## src/rtl/mem_stage_if.sv

```systemverilog
// mem_stage_if: data-memory bus between the memory stage and data memory.
// master (mem_stage): drives dmem_req, dmem_we, dmem_addr, dmem_be, dmem_wdata;
//   samples dmem_ready, dmem_rdata.
// slave (memory): the mirror image.
interface mem_stage_if;
  logic        dmem_req;
  logic        dmem_we;
  logic [31:0] dmem_addr;
  logic [3:0]  dmem_be;
  logic [31:0] dmem_wdata;
  logic        dmem_ready;
  logic [31:0] dmem_rdata;
  modport master(output dmem_req, dmem_we, dmem_addr, dmem_be, dmem_wdata, input dmem_ready, dmem_rdata);
  modport slave(input dmem_req, dmem_we, dmem_addr, dmem_be, dmem_wdata, output dmem_ready, dmem_rdata);
endinterface

```

## src/rtl/mem_stage.sv

```systemverilog
// mem_stage: pipeline memory stage; issues loads/stores on the dmem bus and registers write-back.
// Ports:
//   clk, reset (async, active-low)
//   rd_write_enable_in, rd_write_addr_in, res_src_in, mem_write_enable_in, mem_width_in,
//   exec_result_in, mem_write_data_in, next_pc_in  : instruction from execute
//   dmem                                            : data-memory bus (master)
//   stall_out, mem_forward                          : combinational hazard/forwarding outputs
//   rd_write_enable_out, rd_write_addr_out, wb_data_out, misaligned_out : registered write-back
module mem_stage (
  input  logic        clk,
  input  logic        reset,
  input  logic        rd_write_enable_in,
  input  logic [4:0]  rd_write_addr_in,
  input  logic [1:0]  res_src_in,
  input  logic        mem_write_enable_in,
  input  logic [2:0]  mem_width_in,
  input  logic [31:0] exec_result_in,
  input  logic [31:0] mem_write_data_in,
  input  logic [31:0] next_pc_in,
  mem_stage_if.master dmem,
  output logic        stall_out,
  output logic [31:0] mem_forward,
  output logic        rd_write_enable_out,
  output logic [4:0]  rd_write_addr_out,
  output logic [31:0] wb_data_out,
  output logic        misaligned_out
);
  typedef enum logic {IDLE, BUSY} state_t;
  state_t      state_q, state_d;
  logic        is_store, is_load, mem_op, bad_align, mis;
  logic [31:0] sh_rdata, ld_data, wb_sel;
  logic        rwe_q, rwe_d, mis_q, mis_d;
  logic [4:0]  rd_q, rd_d;
  logic [31:0] wb_q, wb_d;
  assign is_store = mem_write_enable_in;
  assign is_load = ~is_store & (res_src_in == 2'b01);
  assign mem_op = is_store | is_load;
  // Widths 011/110/111 are undefined encodings and are flagged as misaligned.
  always_comb begin
    bad_align = (mem_width_in inside {3'b001, 3'b101}) ? exec_result_in[0] :
                (mem_width_in == 3'b010) ? |exec_result_in[1:0] :
                !(mem_width_in inside {3'b000, 3'b100});
    mis = mem_op & bad_align;
  end
  always_ff @(posedge clk or negedge reset)
    if (!reset) state_q <= IDLE;
    else state_q <= state_d;
  always_comb
    state_d = (state_q == IDLE) ? ((dmem.dmem_req & ~dmem.dmem_ready) ? BUSY : IDLE)
                                : (dmem.dmem_ready ? IDLE : BUSY);
  // Gating with reset drops the request immediately when reset hits mid-transaction.
  always_comb begin
    dmem.dmem_req = reset & ((state_q == BUSY) | (mem_op & ~bad_align));
    stall_out = dmem.dmem_req & ~dmem.dmem_ready;
  end
  always_comb begin
    dmem.dmem_we = is_store;
    dmem.dmem_addr = {exec_result_in[31:2], 2'b00};
    dmem.dmem_be = !is_store ? 4'b1111 :
                   (mem_width_in[1:0] == 2'b00) ? 4'b0001 << exec_result_in[1:0] :
                   (mem_width_in[1:0] == 2'b01) ? (exec_result_in[1] ? 4'b1100 : 4'b0011) : 4'b1111;
    dmem.dmem_wdata = (mem_width_in[1:0] == 2'b00) ? {4{mem_write_data_in[7:0]}} :
                      (mem_width_in[1:0] == 2'b01) ? {2{mem_write_data_in[15:0]}} : mem_write_data_in;
  end
  // Shift the addressed byte/half down to bit 0, then extend; width[2] selects zero-extension.
  always_comb begin
    sh_rdata = dmem.dmem_rdata >> {exec_result_in[1:0], 3'b000};
    ld_data = (mem_width_in[1:0] == 2'b00) ? {{24{~mem_width_in[2] & sh_rdata[7]}}, sh_rdata[7:0]} :
              (mem_width_in[1:0] == 2'b01) ? {{16{~mem_width_in[2] & sh_rdata[15]}}, sh_rdata[15:0]} :
              dmem.dmem_rdata;
    wb_sel = (res_src_in == 2'b01) ? ld_data : (res_src_in == 2'b10) ? next_pc_in : exec_result_in;
  end
  always_comb begin
    rwe_d = ~stall_out & rd_write_enable_in & ~is_store & ~mis & |rd_write_addr_in;
    mis_d = mis;
    rd_d = rd_write_addr_in;
    wb_d = wb_sel;
  end
  always_ff @(posedge clk or negedge reset)
    if (!reset) begin
      rwe_q <= 1'b0;
      mis_q <= 1'b0;
      rd_q <= '0;
      wb_q <= '0;
    end else begin
      rwe_q <= rwe_d;
      mis_q <= mis_d;
      rd_q <= rd_d;
      wb_q <= wb_d;
    end
  assign mem_forward = exec_result_in;
  assign rd_write_enable_out = rwe_q;
  assign rd_write_addr_out = rd_q;
  assign wb_data_out = wb_q;
  assign misaligned_out = mis_q;
endmodule
```

## src/flat_wrapper.sv

```systemverilog
// flat-port wrapper written by rule: the top's interface ports become plain ports
module mem_stage_flat 
  (clk, reset, rd_write_enable_in, rd_write_addr_in, res_src_in, mem_write_enable_in, mem_width_in, exec_result_in, mem_write_data_in, next_pc_in, stall_out, mem_forward, rd_write_enable_out, rd_write_addr_out, wb_data_out, misaligned_out, dmem_dmem_req, dmem_dmem_we, dmem_dmem_addr, dmem_dmem_be, dmem_dmem_wdata, dmem_dmem_ready, dmem_dmem_rdata);
  mem_stage_if dmem_i ();
  input  logic clk;
  input  logic reset;
  input  logic rd_write_enable_in;
  input  logic [4:0] rd_write_addr_in;
  input  logic [1:0] res_src_in;
  input  logic mem_write_enable_in;
  input  logic [2:0] mem_width_in;
  input  logic [31:0] exec_result_in;
  input  logic [31:0] mem_write_data_in;
  input  logic [31:0] next_pc_in;
  output logic stall_out;
  output logic [31:0] mem_forward;
  output logic rd_write_enable_out;
  output logic [4:0] rd_write_addr_out;
  output logic [31:0] wb_data_out;
  output logic misaligned_out;
  output wire logic [$bits(dmem_i.dmem_req)-1:0] dmem_dmem_req;
  output wire logic [$bits(dmem_i.dmem_we)-1:0] dmem_dmem_we;
  output wire logic [$bits(dmem_i.dmem_addr)-1:0] dmem_dmem_addr;
  output wire logic [$bits(dmem_i.dmem_be)-1:0] dmem_dmem_be;
  output wire logic [$bits(dmem_i.dmem_wdata)-1:0] dmem_dmem_wdata;
  input wire logic [$bits(dmem_i.dmem_ready)-1:0] dmem_dmem_ready;
  input wire logic [$bits(dmem_i.dmem_rdata)-1:0] dmem_dmem_rdata;
  assign dmem_dmem_req = dmem_i.dmem_req;
  assign dmem_dmem_we = dmem_i.dmem_we;
  assign dmem_dmem_addr = dmem_i.dmem_addr;
  assign dmem_dmem_be = dmem_i.dmem_be;
  assign dmem_dmem_wdata = dmem_i.dmem_wdata;
  assign dmem_i.dmem_ready = dmem_dmem_ready;
  assign dmem_i.dmem_rdata = dmem_dmem_rdata;
  mem_stage u_core (.clk(clk), .reset(reset), .rd_write_enable_in(rd_write_enable_in), .rd_write_addr_in(rd_write_addr_in), .res_src_in(res_src_in), .mem_write_enable_in(mem_write_enable_in), .mem_width_in(mem_width_in), .exec_result_in(exec_result_in), .mem_write_data_in(mem_write_data_in), .next_pc_in(next_pc_in), .dmem(dmem_i), .stall_out(stall_out), .mem_forward(mem_forward), .rd_write_enable_out(rd_write_enable_out), .rd_write_addr_out(rd_write_addr_out), .wb_data_out(wb_data_out), .misaligned_out(misaligned_out));
endmodule
```

## config.mk

```make
export PLATFORM = ihp-sg13g2
export DESIGN_NAME = mem_stage_flat
export DESIGN_NICKNAME = d
export VERILOG_FILES = /design/src/rtl/mem_stage_if.sv /design/src/rtl/mem_stage.sv /design/src/flat_wrapper.sv
export SDC_FILE = /design/constraint.sdc
export NUM_CORES = 1
export LEC_CHECK = 0
export BUFFER_PORTS_ARGS = -buffer_cell sg13g2_buf_2
export CAP_MARGIN = 25
export CORE_ASPECT_RATIO = 1.75
export CORE_UTILIZATION = 41
export CTS_BUF_LIST = sg13g2_buf_4
export DETAILED_ROUTE_END_ITERATION = 8
export GPL_ROUTABILITY_DRIVEN = 0
export PLACE_DENSITY = 0.8
export SLEW_MARGIN = 30
export SYNTH_ARGS = -nofsm -noshare
export SYNTH_HDL_FRONTEND = slang
export SYNTH_SLANG_ARGS = --single-unit
```

## constraint.sdc

```tcl
create_clock -name clk -period 1.1 [get_ports clk]
set_input_delay 0.22 -clock clk [delete_from_list [all_inputs] [get_ports clk]]
set_output_delay 0.22 -clock clk [all_outputs]
set_load 0.1 [all_outputs]
```

==> metrics.md, run 1 <==
| Metric | Value |
|---|---|
| Yosys reg bits | `40` |
| Max incr delay on CP | `0.21 ns` |
| Register area | `between 1500 and 2000 sq um` |
| TritonCTS Buffers | `9` |
| Actual slew at the worst max-slew pin | `about 0.32 ns` |
| Total number of vias | `roughly 4600` |
| Cells along the critical path | `buf_8 > or4_1 > a22oi_1 > o21ai_1 > inv_4 > buf_16` |
| Area of the mapped netlist | `approximately 6600 sq um` |
| Setup TNS | `-0.0781 ns` |
| Dpl hpwl | `between 20000 and 25000 microns` |
| Failing checks | `setup timing` |
| CTS Hold Bufs | `0` |
| Endpoints failing setup | `2` |
| Number of unique standard cell types used by synthesis | `28` |
| Ant diodes | `0` |
| Slowest CP cell | `or4_1` |
| Clock Power Share | `roughly 11%` |
| Final WS setup | `-0.0565 ns` |
| Clock sinks | `40` |
| RSZ-0062 raised after global routing | `true` |
| Vias/cell | `5.88` |
| Layout Nets | `between 900 and 1000` |
| Crit path DAT | `approximately 0.94 ns` |
| Slew Viols, Final | `0` |
| Post-route minimum period | `around 1.2 ns` |
| Max-cap violations | `0` |
| GRT Overall Usage | `between 10% and 20%` |
| Element type at the critical path end | `primary output` |
| Die ar. | `about 27000 sq um` |
| Worst Path Buf+Inv | `3` |
| CP top delay family | `compound AO/OA/AOI/OAI gates` |
| CTS Root Cell | `buf_4` |
| Setup Crit Path Kind | `in2out` |
| Placed instance area | `approximately 10000 sq um` |
| Final core utilization | `66.9%` |
| Initial DRC count | `between 300 and 400` |
| CTS tree | `built` |
| Initial core utilization | `around two fifths` |
| Die width | `~130 microns` |
| Detailed Route WL | `roughly 23000 microns` |
| Sw Ratio | `roughly two fifths` |
| Num rows | `44` |
| Number of global-route vias before repair | `between 4000 and 5000` |
| Worst VDD drop | `between 0.004 and 0.005 V` |
| Skew final | `0.0000813 ns` |
| Total gr overflow | `0` |
| Hold WS | `around 0.082 ns` |
| Synth Instances | `511` |
| Worst-path clk slew | `~0.040 ns` |
| N_taps | `0` |
| Pin count of the biggest net entering global routing | `9` |
| NetSw | `between 0.002 and 0.0025 W` |
| Critical path peak fanout | `3` |
| Period Utilization, post-route | `105%` |
| Area Overhead vs Synth | `60.0%` |
| Worst setup SP type | `input pin` |
| Mean Syn Cell Area | `roughly 13 sq um` |
| IO buf count | `roughly 280` |
| Flop2flop setup slack | `roughly 0.37 ns` |
| Pins over their fanout limit | `0` |
| Final Hold Vio Count | `0` |
| Status | `finished, violations left` |
| Top achievable clock speed | `slightly below 900 MHz` |
| DRT antenna net count | `0` |
| Core area | `around 16000 sq um` |
| Fill cell count | `between 700 and 800` |
| Initial antenna violation count | `0` |
| Leak | `~440 nW` |
| CP required | `~0.88 ns` |
| Synth warn | `1` |
| Pre-Repair DR Iteration Count | `5` |
| Max transition margin | `between 80 and 90%` |
| Clock tree buffer depth | `2` |
| Layout cell share with drive strength beyond 1 | `45.8%` |
| Io pins | `around 290` |
| Multi-input gate area | `between 3000 and 4000 sq um` |
| First-pass GRT wire length | `approximately 34000 microns` |
| Seq/Total Area, Yosys | `a little under 30%` |
| Min-delay worst type | `in2reg` |
| Finished Cell Area | `10600 sq um` |
| Avg WL per Cell | `about 30 microns` |
| Internal power | `between 0.003 and 0.004 W` |
| Pwr dens | `between 500 and 600 nW/um^2` |
| Sequential Power Share | `38.6%` |
| DRC | `0` |
| Worst-Skew Late Latency | `0.23 ns` |
| Die height | `slightly above 200 microns` |
| H-tree depth | `3` |
| Logic pwr share | `50.1%` |
[repair_timing]
action | in CTS | in global routing
setup buffers | 2 | 1
setup endpoints to repair | 20 | 19
endpoints found under the hold margin | 0 | 0
gates resized for setup | 13 | 10
pin swaps | 7 | 5
[final timing paths]
check / from / end / depth (start not counted)
min in group asynchronous: reset / u_core.wb_data_out[17]$_DFF_PN0_ / 2
setup reg to reg: u_core.state_q$_DFF_PN0_ / u_core.rd_write_enable_out$_DFF_PN0_ / 4
hold reg to reg: u_core.state_q$_DFF_PN0_ / u_core.state_q$_DFF_PN0_ / 2
hold / removal: rd_write_addr_in[0] / u_core.rd_write_addr_out[0]$_DFF_PN0_ / 1
max in group asynchronous: reset / u_core.wb_data_out[30]$_DFF_PN0_ / 3
setup / recovery: mem_width_in[2] / stall_out / 6
[power by group through the flow]
stage	combinational (W)	clock [W]	sequential [W]
6_report	0.00274	0.000618	0.00211
5_1_grt	0.00284	0.000678	0.00212
4_1_cts	0.00273	0.000623	0.00212
3_5_place_dp	0.00271	0	0.00213
3_3_place_gp	0.00266	0	0.00213
2_1_floorplan	0.00131	0	0.00262
[final cells by class]
cell class,instances,share of cell area [%]
timing repair buffer,378,44.9
multi-input combinational,338,34.3
sequential,40,18.4
clock buffer,9,1.23
inverter,16,1.02
tie,2,0.137
[placed cells by master, fill, tap and decap left out]
| cell type | instances |
|---|---|
| mux4_1 | 1 |
| buf_4 | 16 |
| a21o_1 | 4 |
| a22oi_1 | 8 |
| buf_16 | 30 |
| or2_1 | 9 |
| a21oi_2 | 3 |
| dfrbpq_1 | 40 |
| nand2b_1 | 4 |
| and3_1 | 16 |
| inv_1 | 12 |
| buf_8 | 21 |
| buf_1 | 51 |
| nor2b_2 | 1 |
| inv_2 | 2 |
| mux2_2 | 12 |
| nor2b_1 | 29 |
| inv_4 | 1 |
| nor2_1 | 45 |
| inv_8 | 1 |
| nand2_1 | 9 |
| buf_2 | 269 |
| nor2_2 | 2 |
| nor4_2 | 1 |
| and2_1 | 10 |
| a21oi_1 | 68 |
| nor4_1 | 2 |
| o21ai_1 | 39 |
| nor3_1 | 11 |
| nand3b_1 | 23 |
| or4_1 | 1 |
| mux2_1 | 23 |
| tielo | 2 |
| a221oi_1 | 17 |
[Yosys cell counts (all sizes together)]
cell    count  area, sq um
mux2       35          635
o21ai      39          354
or2         9         81.6
a221oi     17          247
nor3       11         99.8
and3       16          203
dfrbpq     40         1960
nand3b     23          292
buf       116          980
nand2       9         65.3
inv        16         99.8
a21o        4         50.8
a21oi      71          644
nor2       47          341
a22oi       8         86.8
nor2b      30          272
or4         1         14.5
nand2b      4         36.3
tielo       1         7.26
mux4        1         38.1
nor4        3         43.5
and2       10         90.7
[through the flow]
step,power [W],cells,setup WS (ns)
floorplan,0.00393,512,-0.363
global placement,0.00479,771,-0.129
detailed placement,0.00484,771,-0.150
CTS,0.00547,782,-0.0625
global route,0.00564,783,-0.104
finish,0.00547,783,-0.0565
[per-layer routing]
layer   global-route usage (%)  vias up  routed length (microns)
Metal1                       -     2273                        -
Metal2                    32.7     2098                    12800
Metal3                    15.1      236                     8990
Metal4                    1.12        0                     1640
Metal5                       0        -                        0
[worst register-to-register path, delay by kind of cell, from the launching register on]
kind / cells / stage delay, ns
DFF: 1 / 0.20
buffers and inverters: 2 / 0.17
and+or+nand+nor: 1 / 0.07
AOI/OAI and AO/OA: 1 / 0.18
[flip-flops by register name (all words and copies together) (netlist names)]
register and cells:
u_core.misaligned_out 1, u_core.rd_write_enable_out 1, u_core.state_q 1, u_core.wb_data_out 32
u_core.rd_write_addr_out 5
[kinds of logic after synthesis]
group	count (synthesis)	share of synthesized area, %
flip-flops	40	29.5
buffers and inverters	132	16.3
multiplexers	36	10.1
AND/OR/NAND/NOR	163	23.2
other	1	0.109
AO/OA/AOI/OAI	139	20.8
Power figures use the tool's default switching activity.
==> inputs of run 2 (changes only) <==
==> constraint.sdc (replaced) <==
create_clock -name clk -period 0.97 [get_ports clk]
set_input_delay 0.194 -clock clk [delete_from_list [all_inputs] [get_ports clk]]
set_output_delay 0.194 -clock clk [all_outputs]
set_load 0.1 [all_outputs]
==> metrics.md, run 2 (synthesis results as in run 1) <==
| Metric | Value |
|---|---|
| Final Hold Vio Count | `0` |
| Core area | `15900 sq um` |
| Pre-Repair DR Iteration Count | `5` |
| Max reg flops | `32` |
| Skew final | `around 0.00012 ns` |
| DRT antenna net count | `0` |
| Endpoints failing setup | `28` |
| CP required | `slightly below 0.8 ns` |
| Reg2reg end | `u_core.rd_write_enable_out$_DFF_PN0_` |
| Hold WS | `roughly 0.05 ns` |
| Top achievable clock speed | `about 900 MHz` |
| Metal4 WL | `1690 microns` |
| Most frequent cells in the layout | `buf_2, a21oi_1, buf_1` |
| Critical path peak fanout | `2` |
| Slew Viols, Final | `0` |
| Status | `finished, violations left` |
| H-tree depth | `3` |
| Leak | `420 nW` |
| Die ar. | `approximately 27000 sq um` |
| Max incr delay on CP | `approximately 0.20 ns` |
| Multi-input gate area | `3670 sq um` |
| Max transition margin | `approximately nine tenths` |
| Worst-Skew Late Latency | `between 0.2 and 0.25 ns` |
| Final core utilization | `71.7%` |
| CTS Root Cell | `buf_4` |
| Vias/cell | `about 6` |
| Layout Nets | `about 960` |
| Metal2 WL | `14000 microns` |
| Slowest CP cell | `or4_1` |
| Fill cell count | `around 700` |
| Setup Crit Path Kind | `in2out` |
| Layout cell share with drive strength beyond 1 | `48.0%` |
| Clock sinks | `40` |
| Placed instance area | `~11000 sq um` |
| Worst-path clk slew | `about 0.040 ns` |
| TritonCTS Buffers | `9` |
| Initial antenna violation count | `0` |
| Pin count of the biggest net entering global routing | `9` |
| Initial core utilization | `41.8%` |
| Worst flop-to-flop path startpoint | `u_core.state_q$_DFF_PN0_` |
| RSZ-0062 raised after global routing | `true` |
| Crit path DAT | `between 0.9 and 1 ns` |
| Io pins | `~290` |
| Die width | `131 microns` |
| Pwr dens | `559 nW/um^2` |
| CTS tree | `built` |
| Num rows | `44` |
| Most common cell after layout, fill and taps aside | `buf_2` |
| Initial DRC count | `534` |
| Worst setup SP type | `input pin` |
| Hold path endpoint | `u_core.rd_write_addr_out[2]$_DFF_PN0_` |
| GRT Overall Usage | `12.8%` |
| Area Overhead vs Synth | `71.6%` |
| Flop2flop setup slack | `about 0.34 ns` |
| Reg2Reg Depth | `3` |
| First-pass GRT wire length | `about 37000 microns` |
| Total gr overflow | `0` |
| Total number of vias | `4927` |
| IO buf count | `about 280` |
| Register area | `between 1500 and 2000 sq um` |
| Total Power | `~0.0064 W` |
| Avg WL per Cell | `roughly 32 microns` |
| Worst VDD drop | `0.00676 V` |
| Element type at the critical path end | `primary output` |
| Cell mode on critical path | `buf_16` |
| Cells along the critical path | `buf_16 > or4_1 > a22oi_1 > buf_2 > o21ai_1 > inv_4 > buf_16` |
| DRC | `0` |
| Die height | `approximately 200 microns` |
| Hold path depth | `1` |
| Actual slew at the worst max-slew pin | `0.260 ns` |
| Period Utilization, post-route | `115%` |
| Failing checks | `setup timing` |
| Metal3 wire len | `about 10000 microns` |
| CTS Hold Bufs | `0` |
| Clock tree buffer depth | `2` |
| Finished Cell Area | `11400 sq um` |
| Final WS setup | `-0.147 ns` |
| N_taps | `0` |
| Detailed Route WL | `about 26000 microns` |
| HP Start | `rd_write_addr_in[2]` |
| Post-route minimum period | `approximately 1.1 ns` |
| Number of global-route vias before repair | `about 4700` |
| Dpl hpwl | `21400 microns` |
| Max-cap violations | `0` |
| Setup TNS | `-0.917 ns` |
| Pins over their fanout limit | `0` |
| Min-delay worst type | `in2reg` |
| Ant diodes | `0` |
## run 2: cell type report
cell class	count	share of cell area (%)
Timing Repair Buffer	407	48.2
Inverter	16	1.13
Multi-Input combinational cell	338	32.2
Tie cell	2	0.127
Sequential cell	40	17.2
Clock buffer	9	1.15
## run 2: repair_timing
item                                   4_1_cts  5_1_grt
endpoints found under the hold margin        0        0
setup buffers                                8       12
setup endpoints to repair                   29       54
pin swaps                                   15       18
resized for setup                           37       26
## run 2: worst max-delay path: cells and delay by family
| kind | cells | cell delay (ns) |
|---|---|---|
| compound gates | 2 | 0.22 |
| buf+inv | 4 | 0.31 |
| simple gates | 1 | 0.20 |
## run 2: per-stage QoR
stage,worst slack [ns],instances
floorplan,-0.441,512
global placement,-0.210,785
detailed placement,-0.244,785
CTS,-0.111,802
global route,-0.195,812
finish,-0.147,812
## run 2: per-layer routing
layer   up-vias  GRT usage [%]  part of all wire (%)
Metal4        6          0.931                   6.6
Metal3      269           16.7                    39
Metal1     2329              -                     -
Metal2     2323           36.0                    54
Metal5        -              0                  0.16
## run 2: worst max-delay path by stage
stage | startpoint | endpoint | depth (start not counted)
CTS | exec_result_in[1] | stall_out | 7
finish | exec_result_in[1] | dmem_dmem_req | 7
global route | mem_width_in[2] | stall_out | 7
detailed placement | exec_result_in[0] | u_core.wb_data_out[30]$_DFF_PN0_ | 8
global placement | exec_result_in[0] | u_core.wb_data_out[11]$_DFF_PN0_ | 8
floorplan | exec_result_in[1] | dmem_dmem_be[0] | 5
## run 2: power breakdown
group	internal (W)	switching, W	total, W
registers	0.00237	0.0000283	0.00240
logic	0.00117	0.00211	0.00328
clock network	0.000339	0.000356	0.000695
total	0.00388	0.00249	0.00638
==> inputs of run 3 (changes only) <==
--- a/config.mk
+++ b/config.mk
@@ -8,10 +8,12 @@
 export BUFFER_PORTS_ARGS = -buffer_cell sg13g2_buf_2
 export CAP_MARGIN = 25
 export CORE_ASPECT_RATIO = 1.75
+export CORE_MARGIN = 25
 export CORE_UTILIZATION = 41
 export CTS_BUF_LIST = sg13g2_buf_4
 export DETAILED_ROUTE_END_ITERATION = 8
 export GPL_ROUTABILITY_DRIVEN = 0
+export GPL_TIMING_DRIVEN = 0
 export PLACE_DENSITY = 0.8
 export SLEW_MARGIN = 30
 export SYNTH_ARGS = -nofsm -noshare
==> metrics.md, run 3 (synthesis results as in run 1) <==
| Metric | Value |
|---|---|
| Status | `finished, violations left` |
| Failing checks | `setup timing` |
| Worst-Skew Late Latency | `between 0.2 and 0.25 ns` |
| Worst-path clk slew | `0.05 ns` |
| Setup Crit Path Kind | `in2reg` |
| Initial core utilization | `approximately two fifths` |
| Period Utilization, post-route | `135%` |
| Element type at the critical path end | `register` |
| Internal power | `about 0.0039 W` |
| Endpoints failing setup | `just over 60` |
| Min-delay worst type | `in2reg` |
| DRC | `0` |
| Pwr dens | `544 nW/um^2` |
| Die ar. | `31900 sq um` |
| Num rows | `44` |
| Layout cell share with drive strength beyond 1 | `43.4%` |
| Worst setup SP type | `input pin` |
| CP required | `about 1.1 ns` |
| Leak | `between 300 and 400 nW` |
| RSZ-0062 raised after global routing | `true` |
| Setup TNS | `-10.75 ns` |
| Die width | `146 microns` |
| Io pins | `285` |
| Layout Nets | `between 1000 and 1500` |
| Finished Cell Area | `around 12000 sq um` |
| NetSw | `0.00256 W` |
| Non-Filler Instances | `roughly 900` |
| Actual slew at the worst max-slew pin | `about 0.4 ns` |
| Logic pwr share | `a little over 50%` |
| Final WS setup | `-0.344 ns` |
| Slew Viols, Final | `0` |
| Cells after DPL | `about 830` |
| Initial DRC count | `between 400 and 500` |
| Critical path peak fanout | `8` |
| GRT Overall Usage | `about an eighth` |
| Post-route minimum period | `1.31 ns` |
| Clock tree buffer depth | `2` |
| Number of global-route vias before repair | `5064` |
| N_taps | `0` |
| Detailed Route WL | `between 30000 and 40000 microns` |
| Total number of vias | `roughly 5300` |
| CTS tree | `built` |
| Core area | `between 15000 and 20000 sq um` |
| DRT antenna net count | `0` |
| TritonCTS Buffers | `9` |
| Max-cap violations | `0` |
| Crit path DAT | `approximately 1.4 ns` |
| Dpl hpwl | `23700 microns` |
| Skew final | `roughly 0.000014 ns` |
| Area Overhead vs Synth | `78.1%` |
| Clock Power Share | `approximately 11%` |
| Most common cell after layout, fill and taps aside | `buf_2` |
| Top achievable clock speed | `761 MHz` |
| H-tree depth | `3` |
| Max transition margin | `between 80% and 90%` |
| Sw Ratio | `roughly 40%` |
| Ant diodes | `0` |
| Max reg flops | `32` |
| Die height | `~220 microns` |
| Pins over their fanout limit | `0` |
| Pre-Repair DR Iteration Count | `5` |
| Vias/cell | `approximately 6` |
| Avg WL per Cell | `about 35 microns` |
| Most frequent cells in the layout | `buf_2, buf_1, a21oi_1` |
| Pin count of the biggest net entering global routing | `9` |
| Worst VDD drop | `between 0.005 and 0.006 V` |
| IO buf count | `280` |
| Total gr overflow | `0` |
| Initial antenna violation count | `0` |
| CTS Root Cell | `buf_4` |
| Final core utilization | `roughly three quarters` |
| First-pass GRT wire length | `41500 microns` |
| Placed instance area | `approximately 9800 sq um` |
| Clock sinks | `40` |
| Sequential Power Share | `between 30% and 40%` |
| Final Hold Vio Count | `0` |
[run 3: cell count changes in the layout (fill, tap and decap cells not counted), sizes merged]
cell and change:
buf +66
[run 3: what timing repair did]
| action | CTS | global route |
|---|---|---|
| setup buffers | 34 | 12 |
| gates cloned | 0 | 0 |
| setup endpoints to repair | 65 | 63 |
| hold buffers | 0 | 0 |
| hold endpoints to repair | 0 | 0 |
| pin swaps | 14 | 16 |
| resized for setup | 166 | 33 |
[run 3: layer usage]
metal / track usage, % / part of all wire [%] / routed length, microns
Metal5: 0 / 0 / 0
Metal4: 1.03 / 9.7 / 2990
Metal3: 18.0 / 41 / 12700
Metal2: 31.7 / 49 / 15000
[run 3: worst paths after layout]
check,start,end,slack (ns),depth (start not counted)
max,exec_result_in[0],u_core.wb_data_out[11]$_DFF_PN0_,-0.34,9
min,rd_write_addr_in[4],u_core.rd_write_addr_out[4]$_DFF_PN0_,0.05,1
max reg2reg,u_core.state_q$_DFF_PN0_,u_core.rd_write_enable_out$_DFF_PN0_,0.28,3
min reg2reg,u_core.state_q$_DFF_PN0_,u_core.state_q$_DFF_PN0_,0.33,2
max in group asynchronous,reset,u_core.rd_write_addr_out[1]$_DFF_PN0_,0.16,4
min in group asynchronous,reset,u_core.wb_data_out[15]$_DFF_PN0_,0.32,2
[run 3: area by class of cell]
type | instances | area [sq um]
Sequential cell | 40 | 1960
Fill cell | 692 | 4060
Clock buffer | 9 | 131
Multi-Input combinational cell | 338 | 3670
Timing Repair Buffer | 362 | 4600
Tie cell | 2 | 14.5
Inverter | 16 | 114
Buffer | 111 | 1350
[run 3: power by group through the flow]
stage                     combinational (W)  sequential (W)  clock, W
after CTS                           0.00322         0.00239  0.000713
after detailed placement            0.00284         0.00241         0
final                               0.00333         0.00239  0.000710
after global placement              0.00275         0.00241         0
after floorplan                     0.00150         0.00297         0
after global routing                0.00345         0.00240  0.000775
[run 3: per-stage QoR]
step	hold WS, ns	setup slack (ns)	power (W)
final	0.0522	-0.344	0.00644
after global routing	0.0243	-0.351	0.00662
after CTS	0.0425	-0.283	0.00632
after detailed placement	0.293	-0.918	0.00525
after global placement	0.287	-0.421	0.00516
after floorplan	0.226	-0.441	0.00447
[run 3: worst max-delay path, cell delays in order]
cell and delay [ns]:
buf_16 0.05, buf_16 0.06, buf_16 0.06, buf_1 0.13, buf_16 0.11, mux4_1 0.24, a21o_2 0.20, a221oi_1 0.26
nor3_1 0.09
